### src/rtl/cpu_control_sequencer.sv
// Hard-wired fetch/execute sequencer for register-format ALU instructions.
// Optional single-step gating is enabled by defining CU_SINGLE_STEP_EN.
module cpu_control_sequencer #(
  parameter int OPC_W = 5,
  parameter int REG_W = 4
) (
  input  logic                    clock,
  input  logic                    clear,
  input  logic                    run,
  input  logic [31:0]             IR,
  input  logic                    step,
  output logic [(1<<REG_W)-1:0]   Rin,
  output logic [(1<<REG_W)-1:0]   Rout,
  output logic                    PCout,
  output logic                    MARin,
  output logic                    IncPC,
  output logic                    Zin,
  output logic                    Zlowout,
  output logic                    Zhighout,
  output logic                    PCin,
  output logic                    Read,
  output logic                    MDRin,
  output logic                    MDRout,
  output logic                    IRin,
  output logic                    Yin,
  output logic                    HIin,
  output logic                    LOin,
  output logic [12:0]             alu_op,
  output logic                    busy,
  output logic                    done,
  output logic                    illegal
);

  localparam int RA_MSB = 31 - OPC_W;
  localparam int RB_MSB = RA_MSB - REG_W;
  localparam int RC_MSB = RB_MSB - REG_W;
  localparam int RC_LSB = RC_MSB - REG_W + 1;

  typedef enum logic [2:0] {
    S_IDLE, S_T0, S_T1, S_T2, S_T3, S_T4, S_T5, S_T6
  } state_t;

  typedef enum logic [1:0] {
    CLS_TRI, CLS_UNARY, CLS_MULDIV, CLS_ILLEGAL
  } cls_t;

  state_t             state, state_next, done_target;
  cls_t               cls;
  logic [12:0]        alu_sel;
  logic               advance;
  logic [OPC_W-1:0]   opcode;
  logic [REG_W-1:0]   ra, rb, rc;

  assign opcode = IR[31 -: OPC_W];
  assign ra     = IR[RA_MSB -: REG_W];
  assign rb     = IR[RB_MSB -: REG_W];
  assign rc     = IR[RC_MSB -: REG_W];

`ifdef CU_SINGLE_STEP_EN
  assign advance = step;
  logic unused_ir_bits;
  assign unused_ir_bits = ^IR[RC_LSB-1:0];
`else
  assign advance = 1'b1;
  logic unused_ir_bits;
  assign unused_ir_bits = ^{step, IR[RC_LSB-1:0]};
`endif

  // Opcode to instruction class and one-hot ALU select (bit0=ADD ... bit12=DIV).
  always_comb begin
    // NOTE: every always_comb output gets a default first, so no path can infer a latch.
    cls     = CLS_ILLEGAL;
    alu_sel = '0;
    case (opcode)
      OPC_W'(5'b00011): begin cls = CLS_TRI;    alu_sel[0]  = 1'b1; end // ADD
      OPC_W'(5'b00100): begin cls = CLS_TRI;    alu_sel[1]  = 1'b1; end // SUB
      OPC_W'(5'b00101): begin cls = CLS_TRI;    alu_sel[2]  = 1'b1; end // AND
      OPC_W'(5'b00110): begin cls = CLS_TRI;    alu_sel[3]  = 1'b1; end // OR
      OPC_W'(5'b01001): begin cls = CLS_TRI;    alu_sel[4]  = 1'b1; end // SHR
      OPC_W'(5'b01010): begin cls = CLS_TRI;    alu_sel[5]  = 1'b1; end // SHRA
      OPC_W'(5'b01011): begin cls = CLS_TRI;    alu_sel[6]  = 1'b1; end // SHL
      OPC_W'(5'b00111): begin cls = CLS_TRI;    alu_sel[7]  = 1'b1; end // ROR
      OPC_W'(5'b01000): begin cls = CLS_TRI;    alu_sel[8]  = 1'b1; end // ROL
      OPC_W'(5'b10001): begin cls = CLS_UNARY;  alu_sel[9]  = 1'b1; end // NEG
      OPC_W'(5'b10010): begin cls = CLS_UNARY;  alu_sel[10] = 1'b1; end // NOT
      OPC_W'(5'b10000): begin cls = CLS_MULDIV; alu_sel[11] = 1'b1; end // MUL
      OPC_W'(5'b01111): begin cls = CLS_MULDIV; alu_sel[12] = 1'b1; end // DIV
      default: ;
    endcase
  end

  always_ff @(posedge clock) begin
    // NOTE: sequential state uses non-blocking assignments so every register samples pre-edge values.
    if (clear) begin
      state   <= S_IDLE;
      illegal <= 1'b0;
    end else begin
      state <= state_next;
      if (state == S_T3 && cls == CLS_ILLEGAL && advance)
        illegal <= 1'b1;
      else if (state_next == S_T0)
        illegal <= 1'b0;
    end
  end

  assign done_target = run ? S_T0 : S_IDLE;

  always_comb begin
    state_next = state;
    if (advance) begin
      case (state)
        S_IDLE:  if (run) state_next = S_T0;
        S_T0:    state_next = S_T1;
        S_T1:    state_next = S_T2;
        S_T2:    state_next = S_T3;
        S_T3:    state_next = (cls == CLS_ILLEGAL) ? S_IDLE : S_T4;
        S_T4:    state_next = (cls == CLS_UNARY)   ? done_target : S_T5;
        S_T5:    state_next = (cls == CLS_MULDIV)  ? S_T6 : done_target;
        S_T6:    state_next = done_target;
        default: state_next = S_IDLE;
      endcase
    end
  end

  always_comb begin
    Rin = '0;  Rout = '0;  alu_op = '0;
    PCout = 1'b0; MARin = 1'b0; IncPC = 1'b0; Zin = 1'b0; Zlowout = 1'b0;
    Zhighout = 1'b0; PCin = 1'b0; Read = 1'b0; MDRin = 1'b0; MDRout = 1'b0;
    IRin = 1'b0; Yin = 1'b0; HIin = 1'b0; LOin = 1'b0; done = 1'b0;
    busy = (state != S_IDLE);
    case (state)
      S_T0: begin PCout = 1'b1; MARin = 1'b1; IncPC = 1'b1; Zin = 1'b1; end
      S_T1: begin Zlowout = 1'b1; PCin = 1'b1; Read = 1'b1; MDRin = 1'b1; end
      S_T2: begin MDRout = 1'b1; IRin = 1'b1; end
      S_T3: begin
        case (cls)
          CLS_TRI:    begin Rout[rb] = 1'b1; Yin = 1'b1; end
          CLS_UNARY:  begin Rout[rb] = 1'b1; alu_op = alu_sel; Zin = 1'b1; end
          CLS_MULDIV: begin Rout[ra] = 1'b1; Yin = 1'b1; end
          default: ;
        endcase
      end
      S_T4: begin
        if (cls == CLS_UNARY) begin
          Zlowout = 1'b1; Rin[ra] = 1'b1; done = 1'b1;
        end else begin
          Rout[(cls == CLS_MULDIV) ? rb : rc] = 1'b1;
          alu_op = alu_sel;
          Zin    = 1'b1;
        end
      end
      S_T5: begin
        Zlowout = 1'b1;
        if (cls == CLS_MULDIV) LOin = 1'b1;
        else begin Rin[ra] = 1'b1; done = 1'b1; end
      end
      S_T6: begin Zhighout = 1'b1; HIin = 1'b1; done = 1'b1; end
      default: ;
    endcase
  end

endmodule

### config.mk
export PLATFORM = asap7
export DESIGN_NAME = cpu_control_sequencer
export DESIGN_NICKNAME = d
export VERILOG_FILES = /design/src/rtl/cpu_control_sequencer.sv
export SDC_FILE = /design/constraint.sdc
export NUM_CORES = 1
export LEC_CHECK = 0
export BUFFER_PORTS_ARGS = -buffer_cell BUFx2_ASAP7_75t_R
export CAP_MARGIN = 20
export CORE_ASPECT_RATIO = 0.6
export CORE_MARGIN = 2
export CORE_UTILIZATION = 30
export CORNER = TC
export CTS_CLUSTER_SIZE = 20
export DETAILED_ROUTE_END_ITERATION = 8
export PLACE_DENSITY = 0.6
export SYNTH_ARGS = -nofsm -noshare
export SYNTH_HDL_FRONTEND = slang
export SYNTH_SLANG_ARGS = --single-unit
### constraint.sdc
# times in ps, capacitances in fF
create_clock -name clock -period 320 [get_ports clock]
set_input_delay 16 -clock clock [delete_from_list [all_inputs] [get_ports clock]]
set_output_delay 16 -clock clock [all_outputs]
set_load 5 [all_outputs]
# After elaboration in Yosys (flattened, before gate mapping)
# Index checks and enable logic that the tools add are counted.
[totals]
inputBits = 36
out_inout_bits = 62
ff_bits = 4
wordCells = 98
[classes]
reduce_logical = 14
magnitude_cmp = 6
eq_ne = 24
muxes = 52
[op_table]
columns = ["operator", "count"]
rows = [
  ["16-bit case mux with 2 select lines", 3],
  ["16-bit 2-to-1 mux", 3],
  ["1-bit 2-to-1 mux", 30],
  ["13-bit 2-to-1 mux", 2],
  ["13-bit case mux with 2 select lines", 1],
  ["5-bit by 4-bit equality test with 1-bit output (second input constant)", 5],
  ["3-bit case mux with 8 select lines", 1],
  ["5-bit by 3-bit equality test with 1-bit output (second input constant)", 4],
  ["5-bit equality test (second input constant)", 3],
  ["4-bit by 5-bit less-than comparator with 1-bit output (second input constant)", 3],
  ["1-bit demux with 4-bit select", 3],
  ["3-bit equality test (second input constant)", 4],
  ["4-bit by 1-bit >= comparator with 1-bit output (second input constant)", 3],
  ["3-bit 2-to-1 mux", 4],
  ["2-bit OR reduction", 5],
  ["9-bit OR reduction", 1],
  ["3-bit by 1-bit equality test with 1-bit output (second input constant)", 2],
  ["3-bit by 2-bit equality test with 1-bit output (second input constant)", 2],
  ["1-bit case mux with 3 select lines", 2],
  ["2-bit case mux with 3 select lines", 1],
  ["5-bit by 2-bit equality test with 1-bit output (second input constant)", 1],
  ["2-bit equality test (second input constant)", 2],
  ["1-bit logical AND", 4],
  ["4-bit 2-to-1 mux", 1],
  ["6 further kinds", 6],
]

# Logic depth before layout (Yosys ltp)
# Gate-level depths: netlist of run 1.
[depth]
word_depth = 11
depth_mapped = 9
depth_no_buf = 6

# Worst setup path before layout of run 1
# No wires, ideal clock.
[synth_timing]
path_kind = "register -> output"
start = "register state[1]"
end = "output Rin[2]"
t_arrival_ps = 251.8
required_ps = 304.0
slack_ps = 52.2
path_stages_with_launch = 7
n_path_buf = 0
cell_sequence = "DFFHQNx1 INVx1 AND2x2 AO32x1 AND2x2 AND3x1 AND2x2"
[synth_between]
elab_chain_cells = 2
elab_cells_between_ends = 3
classes_between = "2 x eq/ne; 1 x mux"
[synth_rtl]
columns = ["item", "line_no", "text"]
rows = [
  ["from (decl)", "47", "state_t state, state_next, done_target;"],
  ["from (signal assigned)", "98", "state <= state_next;"],
  ["3-bit equality test", "131", "case (state)"],
  ["16-bit case mux with 2 select lines (*)", "131", ""],
  ["to (decl)", "12", "output logic [(1<<REG_W)-1:0] Rin,"],
]
# Every way passes the cells marked *; elsewhere a longest branch is shown, timed or not.

# Worst setup path in the final report of run 1
[layout_timing]
start = "register state[0]"
end = "output Rin[3]"
# The elaborated chain is that of the path after synthesis.

==> results of run 1 <==
## power groups by stage
stage / Combinational, mW / Sequential (mW) / Clock, mW
final: 0.0760 / 0.0177 / 0.0222
after global routing: 0.0793 / 0.0178 / 0.0235
after global placement: 0.0727 / 0.0180 / 0
after CTS: 0.0738 / 0.0176 / 0.0223
after floorplan: 0.0568 / 0.0184 / 0
after detailed placement: 0.0729 / 0.0180 / 0
## layer usage
metal / GRT usage (%) / part of all wire [%] / up-vias
M5: 2.01 / 6.0 / 0
M2: 13.9 / 42 / 1214
M6: 0 / 0 / 0
M1: - / - / 939
M4: 3.06 / 15 / 46
M3: 8.19 / 37 / 225
M7: 0 / 0 / -
## cell type report
class,count,area (um^2),share of cell area [%]
clock buffers,3,0.306,1.09
inverters,22,1.02,3.63
multi-input cells,163,16.7,59.5
flip-flops and latches,4,1.17,4.15
well taps,46,1.34,4.77
repair buffers,99,7.54,26.8
## tightest hold or removal path, cell delays in order
cell and delay (ps):
BUFx2 13, BUFx2 21, AOI21x1 9
## timing repair
action,4_1_cts,5_1_grt
hold endpoints to repair,3,0
setup buffers,0,5
hold buffers,1,0
cloned,0,1
pin swaps,0,1
gates resized for setup,1,2
endpoints found under the setup margin,1,17
## flip-flops by register name, summed over array words and instances (netlist names)
| register | flops |
|---|---|
| illegal | 1 |
| state | 3 |
## stage by stage
stage / setup WS [ps] / util [%]
3_3_place_gp: 8.66 / 40.9
2_1_floorplan: 52.2 / -
4_1_cts: 6.21 / 41.6
3_5_place_dp: 6.57 / 40.9
6_report: 6.13 / 42.5
5_1_grt: -0.322 / 42.5
## synthesized netlist by cell type (2+ instances only)
cell	instances
AND3x1	33
AND2x2	24
INVx1	20
AO32x1	18
BUFx2	16
AO21x1	13
AND4x1	12
AO22x2	12
NOR2x1	10
OR3x1	6
OA211x2	5
AO22x1	4
AOI21x1	4
BUFx6f	4
DFFHQNx1	4
NAND2x1	4
OA21x2	3
AND3x2	2
BUFx3	2
OAI21x1	2
OR2x2	2
OR5x1	2
## worst paths after layout
kind	startpoint	endpoint	slack (ps)	cells past startpoint
setup / recovery	state[0]	Rin[3]	6	7
hold / removal	clear	state[2]	4	3
setup reg to reg	state[0]	illegal	55	7
hold reg to reg	state[2]	state[1]	91	3
## logic make-up (layout without fill, tap and decap cells)
| family | count (synthesis) | count (layout) | share of synthesized area, % |
|---|---|---|---|
| buf+inv | 44 | 124 | 14.2 |
| xor+xnor | 2 | 2 | 1.69 |
| flops | 4 | 4 | 5.64 |
| simple gates | 98 | 99 | 43.4 |
| compound gates | 62 | 62 | 35.0 |
==> run metrics, run 1 <==
Placeable Area roughly 66 um^2; Syn Inst Count 210; Area growth, synth to finish 35.9%; DRT Wirelength 751 um; Root Buffer BUFx4; critical path class reg2out; syn avg cell area 0.0984 um^2; P_int between 60 and 70 uW; post-route insts no fill 337; combinational power share about two thirds; via density per instance just over 7; Clock Latency Late Sink 44 ps; commonest non-fill, non-tap cell in the layout BUFx2; startpoint types register; CP Data Required Time ~300 ps; Final setup viols 0; first-pass GRT wire length 1120 um; Tightest Pin Transition 57.9 ps; Post-Syn Area 20.7 um^2; Ys Warns 1; Placed Area roughly 27 um^2; total die area 153 um^2; IO Count 98; Detailed Routing Iterations Pass 1 3; cell area after layout 28.1 um^2; flops & latches, synth 4; Worst-path clk slew 10 ps; VDD IR max 0.00347 V; hold slack 3.97 ps; post-synthesis sequential area ratio 5.64%; # diodes 0; ANT nets after route 0; vias 2424; Starting Density approximately 31%; sw power a little over 50 uW; Die W 14.7 um; Crit path top cell by count BUFx3; Final Hold Vio Count 0; wire length on M3 278 um; top cell type's share of synthesized area 14.0%; largest net degree at the start of global routing 19; wl on M2 313 um; DP HPWL 627 um; Clk pwr share 19.1%; post-synth top area cell AND3x1; nets@finish 329; GRT Residual Overflow 0; outcome finished clean; Flop pwr share 15.3%; I/O Buffers 81; CTS Buf Count 3; maxcap violations 0; total track usage ~5.5%; drt initial violations 44; Slowest Stage Delay on Critical Path 56 ps; most frequent cells in the layout BUFx2, AND3x1, AND2x2, INVx1, AO32x1; GPL Wtd Cong 0.573; top cells by area, synth AND3x1, AND2x2, AO32x1; DRC 0; Synth Flop Type DFFHQNx1; delay-heaviest family, CP simple AND/OR/NAND/NOR gates; switching share of total power 44.3%; share of layout cells above drive strength 1 52.9%; Peak Freq between 3 and 4 GHz; Die Height 10.4 um; syn_nets about 250; vias in the first global route roughly 2100; worst-path cell chain BUFx3 -> AND2x4 -> AO32x1 -> AND2x2 -> BUFx3 -> AND4x1 -> BUFx2; skew final 0.576 ps; Final Cycle Share 98.1%; Pwr per Cell Area 4130 nW/um^2; count of final max-slew check failures 0; DP Cell Count 327; DR WL/cell 2.23 um; Setup TNS 0 ps; FILL cells 379; Critical Path End Type output pin; post-synth cell types 30; TritonCTS clock tree done; Max Buffers Root-to-Sink 2; Leak 29.6 nW; Rows 23; Crit path arrival time 298 ps; Period minus WS final 314 ps; clk sinks 4; Worst Path Buf+Inv 3; Hold Crit Class in2reg; total power 116 uW; Worst Path Max Fanout 8; ys async rst share 0%; slew margin rel. 81.9%; slowest cell on the critical path DFFHQNx1; wire length on M4 114 um; CTS HTree Levels 1
No activity file was read; power rests on OpenSTA's default activity.
==> inputs of run 2 (changes only) <==
--- a/config.mk
+++ b/config.mk
@@ -5,6 +5,7 @@
 export SDC_FILE = /design/constraint.sdc
 export NUM_CORES = 1
 export LEC_CHECK = 0
+export ABC_AREA = 1
 export BUFFER_PORTS_ARGS = -buffer_cell BUFx2_ASAP7_75t_R
 export CAP_MARGIN = 20
 export CORE_ASPECT_RATIO = 0.6
@@ -13,7 +14,8 @@
 export CORNER = TC
 export CTS_CLUSTER_SIZE = 20
 export DETAILED_ROUTE_END_ITERATION = 8
-export PLACE_DENSITY = 0.6
+export PLACE_DENSITY = 0.57
+export RECOVER_POWER = 50
 export SYNTH_ARGS = -nofsm -noshare
 export SYNTH_HDL_FRONTEND = slang
 export SYNTH_SLANG_ARGS = --single-unit
==> run metrics, run 2 <==
skew final 0.672 ps; Final Core Density 40.2%; Hold Startpoint clear; Final Cycle Share 97.2%; largest net degree at the start of global routing 19; Setup TNS 0 ps; DP HPWL 705 um; M3 GRT Util 8.38%; M4 Use GR 2.94%; Detailed Routing Iterations Pass 1 2; Placeable Area between 80 and 90 um^2; vias 2512; max reg flops 3; startpoint types register; Period minus WS final 311 ps; Top Usage Layer GRT M2; Area growth, synth to finish 27.0%; CP Data Required Time 304 ps; most frequent cells in the layout BUFx2, AND3x1, NAND2x1, NOR2x1, INVx1; CTS Buf Count 3; top cell type's share of synthesized area 14.9%; total power 122 uW; Leak 31.7 nW; post-synthesis sequential area ratio roughly 4.3%; top-count cell post-synth AND3x1; commonest non-fill, non-tap cell in the layout BUFx2; R2R depth 8; post-synth cell types 23; DRT Wirelength 795 um; flops & latches, synth 4; hold slack 4.67 ps; Tightest Pin Transition 59.7 ps; Crit Reg-Reg Startpoint state[0]; Worst R2R End illegal; M2 usage around 12%; biggest regs state: 3 flops, illegal: 1 flops; total track usage under 10%; nets@finish 381; DRC 0; min setup slack post-route 9.09 ps; Starting Density 31.6%; Worst Path Max Fanout 16; critical path class reg2out; Ys Warns 1; FILL cells 482; Synth Flop Type DFFHQNx1; r2r setup slk 56 ps; Max Buffers Root-to-Sink 2; slew margin rel. 81.3%; Pwr per Cell Area 3570 nW/um^2; Rows 26; Die W 16.2 um; first-pass GRT wire length 1220 um; Final Hold Vio Count 0; maxcap violations 0; Clock Latency Late Sink 44 ps; Crit path arrival time between 200 and 300 ps; Hold Crit Class in2reg; # diodes 0; via density per instance 6.36; ys async rst share 0%; Peak Freq 3.22 GHz; total die area 184 um^2; GRT Residual Overflow 0; unrepaired setup endpoints after global routing false; TritonCTS clock tree done; ANT nets after route 0; CTS HTree Levels 1; Worst-path clk slew 10 ps; outcome finished clean; I/O Buffers 81; Die Height between 10 and 15 um; Post-Syn Area 27.0 um^2; drt initial violations 55; Critical Path End Type output pin; post-synth top area cell AND3x1; GPL Wtd Cong 0.549; syn_nets approximately 300; Root Buffer BUFx4; Syn Inst Count 263; DP Worst Slack 2.09 ps; vias in the first global route 2331; IO Count just under 100; share of layout cells above drive strength 1 37.6%; Worst Hold Depth 3; syn avg cell area 0.103 um^2; Setup crit start state[2]; most flop-heavy register state; clk sinks 4; DR WL/cell 2.01 um; hold worst-path end state[1]; Final setup viols 0; Synth top cells by count AND3x1, NAND2x1, NOR2x1, INVx1, OAI21x1; count of final max-slew check failures 0; top cells by area, synth AND3x1, NAND2x1, NOR3x1; VDD IR max 0.00137 V
[run 2: changes by cell type after synthesis, moves of 17 or more]
cell,previous run,this run
NOR2x1,10,30
AO32x1,18,0
OAI21x1,2,24
AND2x2,24,7
NAND2x1,4,40
NOR3x1,1,18
[run 2: per-stage QoR]
stage	std cells	instance area, um^2
2_1_floorplan	263	27.0
3_3_place_gp	386	33.2
3_5_place_dp	386	33.2
4_1_cts	395	34.2
5_1_grt	395	34.2
6_report	395	34.2
[run 2: logic make-up after synthesis]
logic type,synth area share (%)
compound gates,15.4
buf+inv,12.3
flops,4.32
simple gates,67.9
[run 2: how the worst max path moves through the flow]
stage | endpoint | slack (ps) | cells after the start
after global placement | done | 6 | 7
after floorplan | done | 29 | 7
after CTS | Rout[13] | 0.6 | 7
after detailed placement | done | 2 | 7
final | Rout[13] | 9 | 7
after global routing | Rout[13] | 0.01 | 7
[run 2: routing by layer]
metal / share of wire [%] / up-vias / routed length, um
M1: - / 1017 / -
M2: 42 / 1292 / 335
M3: 38 / 156 / 301
M4: 14 / 47 / 109
M5: 6.0 / 0 / 48
M6: 0 / 0 / 0
M7: 0 / - / 0
[run 2: power breakdown]
group | internal, mW | switching, mW
clock network | 0.0166 | 0.00600
logic | 0.0249 | 0.0564
registers | 0.0171 | 0.00103
[run 2: worst max-delay path, stage by stage, from the launching register on]
cell,delay [ps]
DFFHQNx1,54
BUFx3,28
INVx1,16
AND3x1,42
BUFx10,37
OAI21x1,22
NAND2x2,16
BUFx2,28
[run 2: final cells by class]
type / count / area [um^2] / area share (%)
repair buffers: 95 / 7.32 / 21.4
clock buffers: 3 / 0.306 / 0.894
multi-input cells: 211 / 22.5 / 65.8
well taps: 52 / 1.52 / 4.43
inverters: 30 / 1.40 / 4.09
flip-flops and latches: 4 / 1.17 / 3.41
[run 2: repair_timing]
action | CTS | global route
hold buffers | 1 | 0
pin swaps | 1 | 0
cloned | 0 | 0
resized for setup | 3 | 2
setup buffers | 5 | 0
hold endpoints to repair | 4 | 0
endpoints found under the setup margin | 40 | 16
